`src/rtl/bit_demux16_pkg.sv`:
```
// Shared definitions for the serial-bit-to-word demultiplexer: default width,
// select-width helper and the two-state encoding.
package bit_demux16_pkg;

    localparam int DEF_WIDTH = 16;

    // Select width for a given word width; a 1-bit select is the floor so WIDTH=2 works.
    function automatic int sel_w(input int width);
        return (width > 2) ? $clog2(width) : 1;
    endfunction

    typedef enum logic {
        FILL = 1'b0,
        HOLD = 1'b1
    } state_t;

endpackage

```
`src/rtl/bit_demux16_dec.sv`:
```
// One-hot decoder turning a bit position into per-bit write enables.
module bit_dec16
    import bit_demux16_pkg::*;
#(
    parameter int WIDTH = DEF_WIDTH,
    parameter int SEL_W = sel_w(WIDTH)
) (
    input  logic [SEL_W-1:0] sel,
    output logic [WIDTH-1:0] onehot
);

    generate
        for (genvar gi = 0; gi < WIDTH; gi++) begin : g_dec
            assign onehot[gi] = (sel == SEL_W'(gi));
        end
    endgenerate

endmodule

```
`src/rtl/bit_demux16.sv`:
```
// Assembles single bits from a valid/ready stream into a WIDTH-bit word with a
// written-position mask; publishes on full mask or on commit.
module bit_demux16
    import bit_demux16_pkg::*;
#(
    parameter int   WIDTH    = DEF_WIDTH,
    parameter logic FILL_BIT = 1'b0,
    localparam int  SEL_W    = sel_w(WIDTH)
) (
    input  logic             clk,
    input  logic             rst_n,
    input  logic             in_valid,
    output logic             in_ready,
    input  logic             in_bit,
    input  logic [SEL_W-1:0] in_sel,
    input  logic             in_addr_en,
    input  logic             in_commit,
    output logic             out_valid,
    input  logic             out_ready,
    output logic [WIDTH-1:0] out_word,
    output logic [WIDTH-1:0] out_mask,
    output logic [SEL_W-1:0] ptr
);

    state_t             state_reg;
    logic [WIDTH-1:0]   word_reg;
    logic [WIDTH-1:0]   mask_reg;
    logic [SEL_W-1:0]   ptr_reg;

    logic               accept;
    logic               drain;
    logic [SEL_W-1:0]   pos;
    logic [WIDTH-1:0]   pos_oh;
    logic [WIDTH-1:0]   base_word;
    logic [WIDTH-1:0]   base_mask;
    logic [WIDTH-1:0]   word_next;
    logic [WIDTH-1:0]   mask_next;
    logic               complete;

    assign in_ready  = (state_reg == FILL) || out_ready;
    assign accept    = in_valid && in_ready;
    assign drain     = (state_reg == HOLD) && out_ready;
    assign pos       = in_addr_en ? in_sel : ptr_reg;

    assign out_valid = (state_reg == HOLD);
    assign out_word  = word_reg;
    assign out_mask  = mask_reg;
    assign ptr       = ptr_reg;

    bit_dec16 #(
        .WIDTH (WIDTH),
        .SEL_W (SEL_W)
    ) u_dec (
        .sel    (pos),
        .onehot (pos_oh)
    );

    // A beat accepted while draining lands in the freshly cleared word.
    always_comb begin
        base_word = drain ? {WIDTH{FILL_BIT}} : word_reg;
        base_mask = drain ? '0 : mask_reg;
        word_next = (base_word & ~pos_oh) | (pos_oh & {WIDTH{in_bit}});
        mask_next = base_mask | pos_oh;
        complete  = in_commit || (&mask_next);
    end

    always_ff @(posedge clk) begin
        if (!rst_n) begin
            state_reg <= FILL;
            word_reg  <= {WIDTH{FILL_BIT}};
            mask_reg  <= '0;
            ptr_reg   <= '0;
        end else if (accept) begin
            word_reg <= word_next;
            mask_reg <= mask_next;
            if (complete) begin
                state_reg <= HOLD;
                ptr_reg   <= '0;
            end else begin
                state_reg <= FILL;
                ptr_reg   <= pos + 1'b1;
            end
        end else if (drain) begin
            state_reg <= FILL;
            word_reg  <= {WIDTH{FILL_BIT}};
            mask_reg  <= '0;
        end
    end

endmodule

```
`config.mk`:
```
export PLATFORM = asap7
export DESIGN_NAME = bit_demux16
export DESIGN_NICKNAME = d
export VERILOG_FILES = /design/src/rtl/bit_demux16_pkg.sv /design/src/rtl/bit_demux16_dec.sv /design/src/rtl/bit_demux16.sv
export SDC_FILE = /design/constraint.sdc
export NUM_CORES = 1
export LEC_CHECK = 0
export ABC_AREA = 1
export BUFFER_PORTS_ARGS = -buffer_cell BUFx2_ASAP7_75t_R
export CAP_MARGIN = 15
export CORE_MARGIN = 2
export CORE_UTILIZATION = 35
export CORNER = WC
export DETAILED_ROUTE_END_ITERATION = 10
export GPL_TIMING_DRIVEN = 0
export HOLD_SLACK_MARGIN = 2.0
export PLACE_DENSITY = 0.57
export SKIP_CTS_REPAIR_TIMING = 1
export SLEW_MARGIN = 0
export SYNTH_ARGS = -nofsm -noshare
export SYNTH_HDL_FRONTEND = slang
export SYNTH_SLANG_ARGS = --single-unit
```
`constraint.sdc`:
```
# times in ps, capacitances in fF
create_clock -name clk -period 460 [get_ports clk]
set_input_delay 69 -clock clk [delete_from_list [all_inputs] [get_ports clk]]
set_output_delay 69 -clock clk [all_outputs]
set_load 10 [all_outputs]
```
==> flow_summary.yaml, run 1 <==
place:
  placed_cell_area_um2: 41.5
  dp_hpwl_um: 653
  routabilityCongestion: 0.544
  port_buffers: 47
  place_inst: 449
  dp_slack_ps: -24.2
route:
  via_per_inst: 5.85
  vias: 2783
  dr.pass1.iters: 2
  wl_per_cell_um: 1.68
  drt_iter0_markers: 36
  drt_wl_total_um: 799
  ant_nets: 0
  drcViolationCount: 0
synthesis:
  ys_warn_count: 1
  postSynthCellCount: 330
  syn_nets: 341
  netlist_area_um2: 35.9
  synth_largest_area_cell: "DFFHQNx1"
  synth_seq_cells: 37
  yosysMostFrequentCell: "INVx1"
  synth_top_area_share_pct: 30.1
  synth_area_leaders: "DFFHQNx1 30%, NOR2x1 9.0%, AOI21x1 8.5%"
  avgSynthCellArea_um2: 0.109
  synth_commonest_cells: "68 x INVx1, 37 x DFFHQNx1, 37 x NOR2x1, 34 x NAND2x1, 26 x AOI21x1"
  synth_flop_cell: "DFFHQNx1"
  synthArstFlopShare_pct: 0
  yosysSeqAreaShare_pct: 30.1
  synth.distinct_cells: 18
die:
  die_h_um: 14.1
  core_area_um2: 97.6
  ios: 49
  die_w_um: 14.1
  die_area_um2: 200
  initial_core_util_pct: 36.8
  rows: 36
power_and_ir_drop:
  p_leak_nw: 614
  pwr-share-comb_pct: 25.7
  p_int_mw: 0.117
  power.net_switching_mw: 0.0548
  power.density_nw_per_um2: 3910
  ir_worst_vdd_uv: 1140
  seq_power_share_pct: 45.6
  p_sw_share_pct: 31.8
  pwr-share-clk_pct: 28.7
critical_path:
  cp_slowest_stage_delay_ps: 93
  crit_path_end: "out_word[3]"
  worst_r2r_path_depth: 9
  rr_endpoint: "out_word[3]"
  crit_top_cell: "BUFx2"
  ff2ff_setup_slack_ps: 22
  worst-path-buf-inv: 4
  crit_chain: "BUFx2 -> INVx3 -> NAND2x2 -> AND2x4 -> BUFx2 -> AND3x1 -> AO21x1 -> OA211x2 -> BUFx2"
  critPathLaunchType: "flop"
  worstSetupPathType: "flop to flop"
  end_kind: "flop"
  cp_max_fo: 10
  required_ps: 522
  path_delay_family: "buffers and inverters"
  crit_slowest_cell: "DFFHQNx1"
  rr_startpoint: "out_valid"
  arrival_ps: 500
  crit_cells: 9
  crit_start: "out_valid"
global_route:
  first_global_vias: 2568
  grt_remaining_overflow: 0
  track_usage_pct: 4.99
  grt_pass1_wl_mm: 1.27
  grt_max_degree: 12
clocking:
  clk_transition_reported_paths_ps: 51
  numCtsBuffers: 5
  cts.sinks: 37
  clk-insertion-delay-late_ps: 80
  h-tree-depth: 2
  max-clock-path-buffers: 2
  cts_tree: "built"
  cts_root_buf: "BUFx2"
sta:
  fin_crit_sh_pct: 95.3
  maxSlewViolCount: 0
  relSlewSlack_pct: 46.6
  tightest_slew_ps: 171
  fmaxAchievable_mhz: 2280
  fin_skew_ps: 8.17
  finalSetupViolations: 0
  finalSetupTns_ps: 0
  fin_ws_ps: 21.8
  fin_crit_ps: 438
  hold_ws_ps: 22.2
  hold_viol: 0
job:
  maxCapViolCount: 0
finish:
  final_cell_count_no_fill: 476
  multiInputGateArea_um2: 20.6
  layout-area-overhead-vs-synth_pct: 22.7
  fill_cells: 569
  postLayoutCellArea_um2: 44.0
  drive_gt1_share_pct: 35.6
  register_area_um2: 10.8
  diodes: 0
  nNetsFinal: 414
min_path:
  worstHoldPathType: "primary input to flop"
  worstHoldPathCells: 3
status:
  status: "finished, final reports clean"
==> worst reg2reg max path, stage by stage (launching register included) <==
cell	delay (ps)
DFFHQNx1	93
BUFx2	38
INVx3	13
NAND2x2	28
AND2x4	46
BUFx2	55
AND3x1	55
AO21x1	29
OA211x2	38
BUFx2	26
==> power groups by stage <==
stage,clock [mW],sequential (mW),combinational (mW)
after global placement,0,0.0820,0.0408
after floorplan,0,0.0818,0.0337
after detailed placement,0,0.0820,0.0409
after CTS,0.0504,0.0787,0.0410
after global routing,0.0529,0.0788,0.0465
final,0.0494,0.0785,0.0442
==> routing by layer <==
layer  GRT usage [%]  routed length (um)  vias up  part of all wire, %
M2              10.9                 332     1464                   42
M7                 0                   0        -                    0
M5              1.37                  28        0                  3.5
M6                 0                   0        0                    0
M1                 -                   -     1172                    -
M4              2.34                  67       32                  8.4
M3              9.69                 371      115                   46
==> how the worst min path moves through the flow <==
| stage | start | endpoint | slack (ps) |
|---|---|---|---|
| 2_1_floorplan | in_valid | out_valid | 73 |
| 3_3_place_gp | out_word[12] | out_word[12] | 98 |
| 3_5_place_dp | out_word[12] | out_word[12] | 98 |
| 4_1_cts | in_valid | out_valid | 20 |
| 5_1_grt | in_valid | out_valid | 16 |
| 6_report | in_valid | out_valid | 22 |
==> kinds of logic after synthesis <==
kind of cell,count (synthesis),synth area share [%]
AO/OA/AOI/OAI,94,28.4
buffers and inverters,90,13.0
flip-flops,37,30.1
AND/OR/NAND/NOR,109,28.5
==> cell type report <==
class	instances	area share, %
well taps	72	4.77
flip-flops and latches	37	24.5
multi-input cells	203	46.7
clock buffers	8	1.92
repair buffers	66	11.4
inverters	69	6.92
plain buffers	21	3.77
==> placed cells by master (no fill, tap or decap), drive strengths merged <==
cell    instances
INV            69
OA211          12
NOR2           48
OAI21          21
AND3           17
AOI21          26
AND2            5
AO21           17
NAND2          35
OR3             4
OA21           18
BUF            95
DFFHQN         37
==> per-stage QoR <==
step           power, mW  utilization, %
2_1_floorplan      0.116               -
3_3_place_gp       0.123            42.5
3_5_place_dp       0.123            42.5
4_1_cts            0.170            43.4
5_1_grt            0.178            45.1
6_report           0.172            45.1
Power figures use the tool's default switching activity.
==> run 2: changes to the inputs <==
ABC_AREA = unset   (was 1)
==> run 2 against run 1 <==
Compared with the run above: the flow now finishes with violations (negative setup slack); hold slack got worse by 4.0 ps; clock skew rose by 2.1 ps; largest power group unchanged; design area fell by 15%; critical path type unchanged.
==> flow_summary.yaml, run 2 <==
status:
  status: "finished, violations left"
  violations: "negative setup slack"
critical_path:
  arrival_ps: 545
  critPathLaunchType: "flop"
  end_kind: "flop"
  required_ps: 518
  ff2ff_setup_slack_ps: -28
  rr_startpoint: "ptr[3]"
  rr_endpoint: "out_valid"
  worst_r2r_path_depth: 7
  worstSetupPathType: "flop to flop"
  cp_max_fo: 5
finish:
  drive_gt1_share_pct: 45.1
  final_common_cell: "BUFx2"
  fill_cells: 507
  nNetsFinal: 329
  diodes: 0
  layout_common_cells: "69 x BUFx2, 39 x INVx1, 37 x DFFHQNx1"
  layout-area-overhead-vs-synth_pct: 20.1
  postLayoutCellArea_um2: 37.5
global_route:
  first_global_vias: 2351
  grt_pass1_wl_mm: 1.25
  grt_remaining_overflow: 0
  track_usage_pct: 5.37
  grt_max_degree: 14
clocking:
  h-tree-depth: 2
  cts_root_buf: "BUFx2"
  numCtsBuffers: 5
  max-clock-path-buffers: 2
  cts.sinks: 37
  clk-insertion-delay-late_ps: 83
  cts_tree: "built"
  clk_transition_reported_paths_ps: 63
sta:
  finalSetupViolations: 5
  fmaxAchievable_mhz: 2050
  relSlewSlack_pct: 65.2
  fin_crit_sh_pct: 106
  maxSlewViolCount: 0
  tightest_slew_ps: 112
  rsz0062_at_grt: "yes"
  fin_skew_ps: 10.3
  fin_ws_ps: -27.9
  fin_crit_ps: 488
  hold_viol: 0
  finalSetupTns_ps: -120
place:
  dp_hpwl_um: 634
  placed_cell_area_um2: 36.9
  port_buffers: 48
  routabilityCongestion: 0.543
route:
  drt_iter0_markers: 97
  vias: 2550
  drt_wl_total_um: 801
  dr.pass1.iters: 3
  via_per_inst: 6.59
  drcViolationCount: 0
  ant_nets: 0
  wl_per_cell_um: 2.07
synthesis:
  avgSynthCellArea_um2: 0.118
  synth_commonest_cells: "41 x INVx1, 37 x DFFHQNx1, 28 x AND2x2, 21 x AO32x1, 19 x OA21x2"
  yosysMostFrequentCell: "INVx1"
  ys_warn_count: 1
  synth_seq_cells: 37
  synthArstFlopShare_pct: 0
  synth_flop_cell: "DFFHQNx1"
  syn_nets: 275
  synth_top_area_share_pct: 34.5
  synth_largest_area_cell: "DFFHQNx1"
  synth_area_leaders: "DFFHQNx1 35%, AND2x2 7.8%, AO32x1 7.8%"
  synth.distinct_cells: 26
  netlist_area_um2: 31.3
  yosysSeqAreaShare_pct: 34.5
  postSynthCellCount: 264
power_and_ir_drop:
  power.density_nw_per_um2: 4020
  p_leak_nw: 508
  ir_worst_vdd_uv: 1360
die:
  die_w_um: 13.5
  die_h_um: 13.5
  initial_core_util_pct: 36.2
  die_area_um2: 181
  rows: 34
  ios: 49
  core_area_um2: 86.3
min_path:
  whs_endpoint: "out_valid"
  worstHoldPathCells: 3
  worstHoldPathType: "primary input to flop"
  worstHoldStart: "in_valid"
job:
  maxCapViolCount: 0
run 2: logic make-up (layout without fill, tap and decap cells):
| kind of cell | count (synthesis) | count (layout) | synth area share, % |
|---|---|---|---|
| buffers and inverters | 63 | 118 | 11.2 |
| xor gates and xnor gates | 1 | 1 | 0.513 |
| DFF | 37 | 37 | 34.5 |
| AOI/OAI and AO/OA | 88 | 88 | 32.2 |
| and+or+nand+nor | 75 | 75 | 21.5 |
run 2: stage by stage:
step / util [%] / hold WS [ps] / power, mW / setup slack [ps] / cells
after detailed placement: 42.8 / 111 / 0.114 / -63.4 / 380
after global routing: 43.5 / 13.9 / 0.156 / -43.2 / 387
after CTS: 43.5 / 17.8 / 0.152 / -39.3 / 388
final: 43.5 / 18.1 / 0.151 / -27.9 / 387
after floorplan: - / 79.9 / 0.107 / -39.7 / 264
after global placement: 42.8 / 110 / 0.114 / -61.7 / 380
run 2: power by group:
group | switching [mW] | total, mW | internal, mW
sequential | 0.000905 | 0.0777 | 0.0767
clock | 0.0282 | 0.0399 | 0.0117
combinational | 0.0217 | 0.0332 | 0.0111
total | 0.0509 | 0.151 | 0.0995
run 2: worst max-delay path by stage:
stage / slack, ps / to / cells after the start / from
after global routing: -43 / out_valid / 7 / ptr[3]
after detailed placement: -63 / ptr[2] / 10 / in_addr_en
after floorplan: -40 / ptr[1] / 9 / ptr[0]
after CTS: -39 / ptr[2] / 8 / ptr[0]
after global placement: -62 / ptr[2] / 10 / in_addr_en
final: -28 / out_valid / 7 / ptr[3]
run 2: cell type report:
type | count | area [um^2] | area share, %
inverters | 43 | 1.95 | 5.20
multi-input cells | 164 | 17.2 | 45.8
flip-flops and latches | 37 | 10.8 | 28.7
clock inverters | 3 | 0.262 | 0.699
plain buffers | 16 | 1.25 | 3.34
repair buffers | 51 | 3.73 | 9.94
well taps | 68 | 1.98 | 5.28
clock buffers | 5 | 0.365 | 0.971
run 2: routing by layer:
metal,routed length (um),track usage (%)
M7,0,0
M6,0,0
M5,14,0.899
M4,74,2.30
M3,384,10.7
M2,327,12.1
run 2: worst max-delay path, cell delays in order (launching register included):
cell and delay (ps):
DFFHQNx1 104, BUFx3 41, OR3x1 63, AO22x1 51
AO21x1 33, OR4x1 59, OR4x1 81, AOI221x1 27
==> run 3: changes to the inputs <==
PLACE_DENSITY = unset   (was 0.57)
PLACE_DENSITY_LB_ADDON = 0.2   (was unset)
==> run 3 against run 2 <==
Compared with the run above: the flow still finishes with violations (negative setup slack); clock skew down 3.6 ps; non-clock buffer count unchanged; register-to-register slack better by 3 ps; sequential share of layout area about the same; first-iteration DRC count down 12%; total power about the same; via count down 0.51%; fmax up 0.72%; die area unchanged; critical path depth unchanged; utilization about the same; sequential power about the same; largest power group unchanged.
==> flow_summary.yaml, run 3 (synthesis gave the netlist of run 2 again) <==
status:
  status: "finished, violations left"
  violations: "negative setup slack"
route:
  vias: 2537
  ant_nets: 0
  drcViolationCount: 0
  drt_wl_total_um: 800
  dr.pass1.iters: 3
  via_per_inst: 6.59
  drt_iter0_markers: 85
  wl_per_cell_um: 2.08
die:
  core_area_um2: 86.3
  die_h_um: 13.5
  rows: 34
  die_area_um2: 181
  die_w_um: 13.5
  ios: 49
  initial_core_util_pct: 36.2
place:
  port_buffers: 48
  dp_hpwl_um: 625
  place_inst: 380
  routabilityCongestion: 0.554
finish:
  nNetsFinal: 329
  fill_cells: 489
  diodes: 0
  layout-area-overhead-vs-synth_pct: 20.1
  layout_common_cells: "68 x BUFx2, 39 x INVx1, 37 x DFFHQNx1"
  final_common_cell: "BUFx2"
  final_cell_count_no_fill: 385
  drive_gt1_share_pct: 44.8
power_and_ir_drop:
  p_leak_nw: 511
  p_sw_share_pct: 31.0
  ir_worst_vdd_uv: 957
  pwr-share-comb_pct: 21.9
  power.total_mw: 0.151
  power.density_nw_per_um2: 4020
  pwr-share-clk_pct: 26.6
  p_int_mw: 0.104
  power.net_switching_mw: 0.0467
  seq_power_share_pct: 51.5
sta:
  maxSlewViolCount: 0
  fin_skew_ps: 6.70
  hold_ws_ps: 21.3
  rsz0062_at_grt: "yes"
  fmaxAchievable_mhz: 2060
  fin_ws_ps: -24.4
  hold_viol: 0
  finalSetupViolations: 5
  tightest_slew_ps: 117
  relSlewSlack_pct: 63.5
  fin_crit_sh_pct: 105
  fin_crit_ps: 484
critical_path:
  required_ps: 544
  cp_max_fo: 5
  worstSetupPathType: "flop to flop"
  arrival_ps: 569
  critPathLaunchType: "flop"
  ff2ff_setup_slack_ps: -24
  end_kind: "flop"
clocking:
  cts.sinks: 37
  clk-insertion-delay-late_ps: 79
  max-clock-path-buffers: 2
  clk_transition_reported_paths_ps: 52
  cts_tree: "built"
  cts_root_buf: "BUFx2"
  h-tree-depth: 2
  numCtsBuffers: 5
job:
  maxCapViolCount: 0
global_route:
  grt_remaining_overflow: 0
  first_global_vias: 2308
  grt_max_degree: 11
  grt_pass1_wl_mm: 1.20
  track_usage_pct: 5.25
min_path:
  worstHoldPathType: "primary input to flop"
[run 3: layer usage]
layer / routed length [um] / share of wire [%] / GRT usage (%)
M6: 0 / 0 / 0
M4: 79 / 9.9 / 2.39
M3: 376 / 47 / 10.2
M7: 0 / 0 / 0
M2: 325 / 41 / 11.6
M5: 19 / 2.4 / 1.37
[run 3: worst paths after layout]
check,from,end,cells after the start
setup reg to reg,ptr[3],ptr[2],7
hold / removal,in_valid,out_valid,3
setup / recovery,ptr[3],ptr[2],7
hold reg to reg,out_word[13],out_word[13],2
[run 3: critical path, cell delays in order, from the launching register on]
cell and delay [ps]:
DFFHQNx1 106, BUFx3 41, OR3x1 60, AO22x1 50, AO21x1 33, OR4x1 60, OR4x1 82, AO32x1 57
[run 3: final cells by class]
| cell class | instances | area [um^2] | area share (%) |
|---|---|---|---|
| multi-input combinational | 164 | 17.2 | 45.8 |
| sequential | 37 | 10.8 | 28.7 |
| timing repair buffer | 51 | 3.81 | 10.1 |
| tap | 68 | 1.98 | 5.28 |
| inverter | 43 | 1.95 | 5.20 |
| buffer | 16 | 1.25 | 3.34 |
| clock buffer | 6 | 0.569 | 1.51 |
[run 3: per-stage QoR]
step	instance area, um^2	worst slack (ps)	setup TNS [ps]	utilization (%)
floorplan	31.4	-39.7	-168	-
global placement	36.9	-61.2	-275	42.8
detailed placement	36.9	-62.0	-279	42.8
CTS	37.5	-38.2	-169	43.5
global route	37.6	-34.5	-166	43.5
finish	37.6	-24.4	-117	43.5
[run 3: power by group through the flow]
stage	clock, mW	combinational (mW)	sequential [mW]
after CTS	0.0403	0.0331	0.0777
after floorplan	0	0.0257	0.0810
after detailed placement	0	0.0330	0.0811
after global placement	0	0.0330	0.0811
after global routing	0.0425	0.0346	0.0778
final	0.0401	0.0331	0.0777
